===== src/rtl/logic_unit_pipe.sv =====
// logic_unit_pipe: registered opcode-selected bitwise unit with valid/ready handshake,
// 2-entry output FIFO and a saturating count of popped results.
module logic_unit_pipe #(
  parameter int N_BITS   = 8,
  parameter int CNT_BITS = 16
) (
  input  logic                clk,
  input  logic                reset,
  input  logic                in_valid,
  output logic                in_ready,
  input  logic [2:0]          op,
  input  logic [N_BITS-1:0]   A,
  input  logic [N_BITS-1:0]   B,
  output logic                out_valid,
  input  logic                out_ready,
  output logic [N_BITS-1:0]   Y,
  output logic                zero,
  output logic [CNT_BITS-1:0] op_count
);
  logic [1:0]        count;
  logic [N_BITS:0]   head, tail;
  logic [N_BITS-1:0] res;
  logic              push, pop;
  logic [1:0]        wr;
  always_comb begin
    res = ~A;
    case (op)
      3'b001: res = A & B;
      3'b010: res = A | B;
      3'b011: res = A ^ B;
      3'b100: res = ~(A & B);
      3'b101: res = ~(A | B);
      3'b110: res = ~(A ^ B);
      3'b111: res = A;
      default: res = ~A;
    endcase
  end
  assign in_ready  = count != 2'd2;
  assign out_valid = count != 2'd0;
  assign push      = in_valid & in_ready;
  assign pop       = out_valid & out_ready;
  // slot the new entry lands in, after any same-cycle pop has shifted the tail forward
  assign wr        = count - {1'b0, pop};
  assign {Y, zero} = head;
  always_ff @(posedge clk or negedge reset) begin
    if (!reset) begin
      count    <= '0;
      head     <= '0;
      tail     <= '0;
      op_count <= '0;
    end else begin
      count <= count + {1'b0, push} - {1'b0, pop};
      if (pop) head <= tail;
      if (push && wr == 2'd0) head <= {res, ~|res};
      if (push && wr != 2'd0) tail <= {res, ~|res};
      if (pop && ~&op_count) op_count <= op_count + CNT_BITS'(1);
    end
  end
endmodule


===== config.mk =====
export PLATFORM = ihp-sg13g2
export DESIGN_NAME = logic_unit_pipe
export DESIGN_NICKNAME = d
export VERILOG_FILES = /design/src/rtl/logic_unit_pipe.sv
export SDC_FILE = /design/constraint.sdc
export NUM_CORES = 1
export LEC_CHECK = 0
export BUFFER_PORTS_ARGS = -buffer_cell sg13g2_buf_2
export CAP_MARGIN = 20
export CORE_MARGIN = 22
export CORE_UTILIZATION = 61
export CTS_CLUSTER_SIZE = 8
export DETAILED_ROUTE_END_ITERATION = 10
export GPL_TIMING_DRIVEN = 0
export PLACE_DENSITY = 0.95
export SLEW_MARGIN = 20
export SYNTH_ARGS = -nofsm -noshare
export SYNTH_HDL_FRONTEND = slang
export SYNTH_SLANG_ARGS = --single-unit

===== constraint.sdc =====
create_clock -name clk -period 3.7 [get_ports clk]
set_clock_uncertainty 0.15 [all_clocks]
set_input_delay 0.555 -clock clk [delete_from_list [all_inputs] [get_ports clk]]
set_output_delay 0.555 -clock clk [all_outputs]
set_load 0.02 [all_outputs]

==> results of run 1 <==
-- registers in the layout (all words and copies together), names as in the netlist --
name,flops
head,9
count,2
op_count,16
tail,9
-- power by group through the flow --
| stage | clock network (µW) | registers (µW) | logic, µW |
|---|---|---|---|
| after detailed placement | 0 | 747 | 333 |
| after global placement | 0 | 743 | 317 |
| after CTS | 178 | 741 | 336 |
| final | 176 | 740 | 330 |
| after global routing | 193 | 751 | 357 |
| after floorplan | 0 | 778 | 170 |
-- stage by stage --
| step | util | instance area, µm² | total power, µW | setup slack [ns] |
|---|---|---|---|---|
| after floorplan | - | 4220 | 948 | 2.01 |
| after global placement | 0.706 | 4650 | 1060 | 1.80 |
| after detailed placement | 0.724 | 4770 | 1080 | 1.46 |
| after CTS | 0.747 | 4920 | 1260 | 1.69 |
| after global routing | 0.747 | 4920 | 1300 | 1.58 |
| final | 0.747 | 4920 | 1250 | 1.68 |
-- synthesized netlist by cell type (all sizes together) --
master   n
xnor2    8
nand2b  18
nand4    6
mux2    33
a21o     9
nand2   24
o21ai    6
nand3b  10
and2     2
dfrbpq  36
nor3    10
nand3    8
nor2b    3
a21oi   11
or2      1
inv     14
xor2     6
a22oi    1
and4     8
nor4    17
buf      9
nor2     8
-- per-layer routing --
layer	wire length [µm]	part of all wire	global-route usage	vias up
Metal1	-	-	-	1068
Metal2	4220	0.52	0.185	930
Metal3	3690	0.45	0.104	47
Metal4	241	0.030	0.00266	0
Metal5	0	0	0	-
-- logic make-up after synthesis --
family | after synthesis | synth area share
AND/OR/NAND/NOR | 115 | 0.283
flip-flops | 36 | 0.418
multiplexers | 33 | 0.142
AO/OA/AOI/OAI | 27 | 0.0675
buffers and inverters | 23 | 0.0417
XOR/XNOR | 14 | 0.0482
-- area by class of cell --
cell class	instances	area, µm²
Buffer	9	92.5
Clock buffer	9	131
Clock inverter	4	21.8
Fill cell	295	1670
Inverter	14	83.5
Multi-Input combinational cell	189	2280
Sequential cell	36	1760
Timing Repair Buffer	64	552
-- worst register-to-register path, stage delays in order, from the launching register on --
cell and delay (ns):
dfrbpq_1 0.24, o21ai_1 0.13, buf_2 0.12, buf_1 0.20, a21oi_2 0.16, nand3_1 0.19, nor3_1 0.14, xor2_1 0.12
-- how the worst max path moves through the flow --
stage          cells past startpoint       to  slack, ns
3_5_place_dp                      10  head[0]       1.46
2_1_floorplan                      8  head[0]       2.01
3_3_place_gp                       7  head[0]       1.80
5_1_grt                           10  tail[0]       1.58
6_report                          10  tail[0]       1.68
4_1_cts                           10  tail[0]       1.69
==> impl_metrics.tcl, run 1 <==
set metrics [dict create \
    cts_root_buf "buf_4" \
    p_sw_frac 0.240 \
    gp_congestion 0.519 \
    ios 50 \
    hold_violations 0 \
    synthDistinctLibCells 32 \
    arrival_ns 1.96 \
    synth_top_area_share 0.418 \
    numPortBuffers 48 \
    clock-sinks 36 \
    crit_start "op[2]" \
    grt_first_pass_wirelength_mm 12.6 \
    critPathMaxFanout 8 \
    p_seq_frac 0.594 \
    max_freq_mhz 496 \
    criticalPathCategory "in2reg" \
    route.detailed.drc 0 \
    drive_above_1_share 0.231 \
    synth_seq_cells 36 \
    die_w_um 127 \
    maxSlewHeadroom 0.900 \
    r2r-start "count[0]" \
    worst_ep_required_time_ns 3.65 \
    synth_area_um2 4220 \
    diodes 0 \
    start_util 0.640 \
    postCtsSetupBuffers 0 \
    cts_resized 0 \
    ant_nets 0 \
    dr.first_iter.drc_count 145 \
    die_area_um2 16200 \
    fin_hold_ws_ns 0.137 \
    final_cell_mix "buf_2, dfrbpq_1, mux2_1, nand2_1, buf_1" \
    num_vias 2045 \
    rsz0062_at_grt "no" \
    cp_common_cell "buf_1" \
    finalSetupTns_ns 0 \
    end_kind "register" \
    vdd.ir_drop.worst_mv 1.94 \
    yosys.area.top_type "dfrbpq_1" \
    setup_viol 0 \
    reg2regPathDepth 7 \
    taps 0 \
    dp_hpwl_mm 6.47 \
    finalCritPeriodShare 0.545 \
    vias_per_cell 6.29 \
    min_delay_path_depth 1 \
    syn_nets 271 \
    grtUsageTotal 0.0702 \
    crit_path_top_delay_cell "buf_1" \
    dr.pass1.iters 4 \
    clk_pin_slew_ns 0.04 \
    area_delta_synth_final_pct 16.7 \
    yosysSeqAreaShare 0.418 \
    p_switching_uw 299 \
    path_delay_family "buffers and inverters" \
    path_buf_inv 4 \
    drv_cap 0 \
    core_area_um2 6590 \
    ys_top_cells_by_area "dfrbpq_1, mux2_1, nand2_1, nand2b_1, nor4_1" \
    outcome "finished clean" \
    power_density_nw_per_um2 253 \
    grt_pass1_vias 2028 \
    fin_cells 325 \
    cpPeakStageDelay_ns 0.20 \
    cts_made_buffers 9 \
    avgSynthCellArea_um2 17.0 \
    power_frac_comb 0.265 \
    timing.rr.end "op_count[4]" \
    htree_levels 3 \
    start_kind "input pin" \
    r2r_slack_ns 2.12 \
    yosys_warnings 1 \
    layout.nets 346 \
    clock_path_buffers 2 \
    hp-start "op_count[5]" \
    p_int_uw 946 \
    grt_max_degree 9 \
    grt_overflow 0 \
    slew_viol_final 0 \
    fp-row-count 21 \
    wl_per_cell_um 25.1 \
    syn_inst 248 \
    antenna_found_initial 0 \
    drt-total-wl_mm 8.16 \
    holdCritPathClass "reg2reg" \
    clockPowerShare 0.141 \
    dieHeight_um 127 \
    final.min_clock_period_ns 2.02 \
    clock_latency_ns 0.22 \
    leakage_uw 0.135 \
    cts_tree "built" \
    layout_commonest_cell "buf_2" \
    dp.cells 312 \
    tightest_slew_ns 0.252 \
    path_cells "buf_4, buf_1, buf_8, buf_1, nand2b_1, nand3b_1, a21o_1, nand4_1, nor4_2, mux2_1" \
    hold_end "op_count[5]" \
    drv_fanout 0 \
    hold_buffers 0 \
]
Note: power is estimated with default switching activity, not from simulation.
==> run 2, diff against run 1 <==
CORE_UTILIZATION = 51   (was 61)
PLACE_DENSITY = 0.88   (was 0.95)
clock period = 1.7 ns   (was 3.7 ns; I/O delays follow)
==> run 2 against run 1 <==
Final area grew 1.0%. Register-to-register slack lost 2.0 ns. Clock power increased by 120%. Worst hold slack worse by 0.073 ns. Critical path type unchanged.
==> impl_metrics.tcl, run 2 (synthesis results as in run 1) <==
set metrics [dict create \
    grt_max_degree 9 \
    dieHeight_um 135 \
    die_w_um 135 \
    clock_path_buffers 2 \
    rsz0062_at_grt "no" \
    critPathMaxFanout 8 \
    largest_reg_flops 16 \
    start_util 0.535 \
    ios 50 \
    slew_viol_final 0 \
    clk_pin_slew_ns 0.04 \
    dr.pass1.iters 4 \
    wl_per_cell_um 26.9 \
    holdCritPathClass "in2async" \
    clock_latency_ns 0.22 \
    max_freq_mhz 613 \
    num_vias 2036 \
    core_area_um2 7890 \
    cts_tree "built" \
    grt_first_pass_wirelength_mm 13.8 \
    fin_hold_ws_ns 0.0637 \
    layout_commonest_cell "buf_2" \
    drv_fanout 0 \
    fp-row-count 23 \
    wl_metal2_mm 5.09 \
    dr.first_iter.drc_count 112 \
    arrival_ns 1.58 \
    r2r_slack_ns 0.09 \
    crit_path_top_delay_cell "nor4_2" \
    gp_congestion 0.493 \
    numPortBuffers 48 \
    clock-sinks 36 \
    drive_above_1_share 0.255 \
    maxSlewHeadroom 0.898 \
    finalCritPeriodShare 0.960 \
    route.metal3.wl_mm 3.49 \
    path_cells "buf_4, buf_1, buf_8, buf_2, nand2b_1, a21oi_1, nor4_2, nand4_1, nor4_2, mux2_1" \
    dp_hpwl_mm 7.01 \
    crit_start "op[2]" \
    path_delay_family "simple AND/OR/NAND/NOR gates" \
    fin_area_um2 4970 \
    taps 0 \
    hold_buffers 0 \
    htree_levels 3 \
    start_kind "input pin" \
    vias_per_cell 6.26 \
    end_kind "register" \
    die_area_um2 18200 \
    grt_pass1_vias 2055 \
    ant_nets 0 \
    top_register "op_count" \
    route.detailed.drc 0 \
    power_density_nw_per_um2 550 \
    criticalPathCategory "in2reg" \
    vdd.ir_drop.worst_mv 2.42 \
    r2r-start "count[0]" \
    area_delta_synth_final_pct 17.9 \
    antenna_found_initial 0 \
    drt-total-wl_mm 8.73 \
    finalSetupTns_ns 0 \
    grt_overflow 0 \
    diodes 0 \
    placed_area_um2 4770 \
    largest_registers "op_count: 16 flops, head: 9 flops, tail: 9 flops" \
    cp_common_cell "nor4_2" \
    path_buf_inv 4 \
    hold_violations 0 \
    worst_ep_required_time_ns 1.65 \
    final_cell_mix "buf_2, dfrbpq_1, mux2_1, nand2_1, buf_1" \
    outcome "finished clean" \
    cts_root_buf "buf_4" \
    cts_made_buffers 9 \
    postCtsSetupBuffers 0 \
    drv_cap 0 \
    setup_viol 0 \
    final.min_clock_period_ns 1.63 \
    nFillCells 397 \
    wl_metal4_um 149 \
    leakage_uw 0.212 \
    cpPeakStageDelay_ns 0.19 \
    layout.nets 346 \
    grtUsageTotal 0.0677 \
    tightest_slew_ns 0.256 \
]
-- run 2: changes by cell type in the layout (fill, tap and decap cells not counted) --
cell / before / now
nor4_1: 12 / 8
nor4_2: 5 / 9
buf_1: 21 / 17
buf_2: 50 / 54
-- run 2: final timing paths --
path / cells past startpoint / to
min in group clk: 3 / count[0]
hold / removal: 1 / op_count[5]
max in group asynchronous: 3 / op_count[11]
setup / recovery: 10 / tail[0]
hold reg to reg: 1 / op_count[5]
setup reg to reg: 7 / op_count[4]
-- run 2: what timing repair did --
item	CTS	global route
setup endpoints to repair	2	2
endpoints found under the hold margin	0	0
resized for setup	2	6
cloned	0	0
pin swaps	0	1
-- run 2: area by class of cell --
cell class,count,area [µm²],area share
clock buffers,9,131,0.0263
repair buffers,64,559,0.112
multi-input cells,189,2320,0.467
flip-flops and latches,36,1760,0.355
inverters,14,83.5,0.0168
clock inverters,4,21.8,0.00438
plain buffers,9,92.5,0.0186
-- run 2: power breakdown --
part / switching (µW) / internal, µW
Combinational: 363 / 364
Clock: 188 / 201
Sequential: 121 / 1500
-- run 2: through the flow --
| step | setup WS, ns | total power, µW | instances | util |
|---|---|---|---|---|
| final | 0.0680 | 2730 | 325 | 0.631 |
| after global routing | 0.000380 | 2860 | 325 | 0.631 |
| after CTS | 0.00759 | 2750 | 325 | 0.627 |
| after detailed placement | -0.269 | 2360 | 312 | 0.605 |
| after global placement | 0.0883 | 2310 | 296 | 0.590 |
| after floorplan | 0.310 | 2060 | 248 | - |
-- run 2: metal layers --
metal,part of all wire,global-route usage,vias up
Metal5,0,0,-
Metal4,0.017,0,0
Metal3,0.40,0.0970,61
Metal2,0.58,0.185,905
Metal1,-,-,1070
==> run 3, diff against run 2 <==
ABC_AREA = 1   (was unset)
==> run 3 against run 2 <==
Clock power rose by 13%. Non-clock buffer count rose by 24. Maximum frequency fell by 2.9%. Area after synthesis rose by 1.8%. Sequential power barely moved. Clock-buffer cell count rose by 3. Sequential share of layout area fell by 2.1 points. Register-to-register slack got worse by 0.07 ns. Via count rose by 24%. Critical path depth rose by 3. Setup slack got worse by 0.049 ns. Synthesized cell count rose by 33%. Critical path type is now reg2reg. Critical endpoint is now op_count[7].
==> impl_metrics.tcl, run 3 <==
set metrics [dict create \
    outcome "finished clean" \
    grt_overflow 0 \
    rsz0062_at_grt "yes" \
    hold_violations 0 \
    route.detailed.drc 0 \
    drv_cap 0 \
    avgSynthCellArea_um2 13.1 \
    dieHeight_um 136 \
    ios 50 \
    ys.flop_type "dfrbpq_1" \
    start_kind "register" \
    worst_ep_required_time_ns 1.65 \
    diodes 0 \
    area_delta_synth_final_pct 23.6 \
    synth_simple_gate_area_frac 0.323 \
    cts_tree "built" \
    numPortBuffers 49 \
    placed_area_um2 4840 \
    dr.pass1.iters 6 \
    power_density_nw_per_um2 553 \
    criticalPathCategory "reg2reg" \
    drt-total-wl_mm 9.85 \
    cts_made_buffers 9 \
    critPathMaxFanout 4 \
    clock_latency_ns 0.22 \
    vias_per_cell 5.81 \
    ys_top_cells_by_area "dfrbpq_1, nand2_1, o21ai_1, nand3_1, nor2_1" \
    final.min_clock_period_ns 1.68 \
    syn_nets 352 \
    synth_comb_area_leader "simple AND/OR/NAND/NOR gates" \
    die_area_um2 18400 \
    largest_registers "op_count: 16 flops, head: 9 flops, tail: 9 flops" \
    top_register "op_count" \
    fin_area_um2 5310 \
    clock_path_buffers 2 \
    layout_commonest_cell "nand2_1" \
    fin_cells 433 \
    synth_top_area_share 0.411 \
    yosysSeqAreaShare 0.411 \
    die_w_um 136 \
    vdd.ir_drop.worst_mv 4.37 \
    setup_viol 0 \
    syn_inst 329 \
    synth_area_um2 4290 \
    synth_seq_cells 36 \
    num_vias 2517 \
    grt_pass1_vias 2467 \
    synth_most_common_cell "nand2_1" \
    cpPeakStageDelay_ns 0.20 \
    clk_pin_slew_ns 0.05 \
    grt_max_degree 9 \
    final_cell_mix "nand2_1, buf_2, buf_1, inv_1" \
    synthDistinctLibCells 23 \
    dp_hpwl_mm 6.97 \
    largest_reg_flops 16 \
    cp_common_cell "nand2_2" \
    ant_nets 0 \
    max_freq_mhz 595 \
    cts_root_buf "buf_4" \
    fp-row-count 24 \
    synthTopCellsByCount "nand2_1, inv_1, dfrbpq_1" \
    htree_levels 3 \
    end_kind "register" \
    final-seq-area_um2 1770 \
    fin_hold_ws_ns 0.0895 \
    crit_start "op_count[1]" \
    gp_congestion 0.512 \
    dr.first_iter.drc_count 217 \
    grtUsageTotal 0.0737 \
    drv_fanout 0 \
    drive_above_1_share 0.229 \
    synth_compound_area_frac 0.132 \
    maxSlewHeadroom 0.761 \
    hp-start "in_valid" \
    yosys.area.top_type "dfrbpq_1" \
    r2r-start "op_count[1]" \
    core_area_um2 8320 \
    layout.nets 451 \
    synthXorXnorAreaFrac 0.0338 \
    crit_path_top_delay_cell "dfrbpq_2" \
    start_util 0.516 \
    leakage_uw 0.220 \
    dp.cells 392 \
    wl_per_cell_um 22.8 \
    nFillCells 421 \
    taps 0 \
    antenna_found_initial 0 \
    synth_mux_area_frac 0.0254 \
    finalCritPeriodShare 0.989 \
    holdCritPathClass "in2reg" \
    path_cells "nand2_2, nor3_2, nand4_1, nor3_2, nand3_1, nor3_2, nand3_1, buf_4, nand2_2, buf_8, buf_1, nand2_2, nand2_2" \
    yosys_warnings 1 \
    multi_input_area_um2 2250 \
    clock-sinks 36 \
    arrival_ns 1.63 \
    slew_viol_final 0 \
    tightest_slew_ns 0.598 \
    grt_first_pass_wirelength_mm 15.2 \
]
[run 3: logic make-up after synthesis]
| group | count (synthesis) |
|---|---|
| AO/OA/AOI/OAI | 60 |
| multiplexers | 6 |
| flip-flops | 36 |
| buffers and inverters | 50 |
| XOR/XNOR | 10 |
| AND/OR/NAND/NOR | 167 |
[run 3: repair_timing]
item	CTS	global route
hold buffers	0	0
setup buffers	26	7
gates resized for setup	11	14
setup endpoints to repair	16	16
pin swaps	7	11
[run 3: metrics by stage]
| step | setup slack [ns] | util | setup TNS, ns | total power (µW) |
|---|---|---|---|---|
| floorplan | -0.104 | - | -1.09 | 2120 |
| global placement | -0.242 | 0.570 | -3.16 | 2380 |
| detailed placement | -0.520 | 0.582 | -5.72 | 2440 |
| CTS | 0.00505 | 0.630 | 0 | 2910 |
| global route | -0.0880 | 0.638 | -1.01 | 3080 |
| finish | 0.0186 | 0.638 | 0 | 2940 |
[run 3: final timing paths]
path / to / slack, ns / depth (start not counted)
worst min register to register: head[5] / 0.15 / 2
worst max-delay path: op_count[7] / 0.02 / 13
min in group asynchronous: op_count[4] / 0.19 / 2
worst max register to register: op_count[7] / 0.02 / 13
worst min-delay path: count[0] / 0.09 / 3
max in group asynchronous: tail[7] / 0.63 / 4
[run 3: report_power, final]
part | internal, µW | switching [µW]
combinational | 375 | 516
sequential | 1500 | 102
clock | 221 | 219
total | 2100 | 837
[run 3: layout make-up]
type                    count  area share
plain buffers               9      0.0181
multi-input cells         243       0.424
repair buffers             88       0.148
clock buffers              12      0.0287
inverters                  41      0.0431
flip-flops and latches     36       0.334
clock inverters             4     0.00410
[run 3: metal layers]
| layer | GRT usage | part of all wire | vias to the layer above | wire length [µm] |
|---|---|---|---|---|
| Metal1 | - | - | 1309 | - |
| Metal2 | 0.208 | 0.57 | 1134 | 5620 |
| Metal3 | 0.100 | 0.40 | 74 | 3910 |
| Metal4 | 0.00158 | 0.033 | 0 | 328 |
| Metal5 | 0 | 0 | - | 0 |
[run 3: critical path, delay by kind of cell, from the launching register on]
kind                   cells  cell delay, ns
and+or+nand+nor           10            0.96
buffers and inverters      3            0.26
DFF                        1            0.20
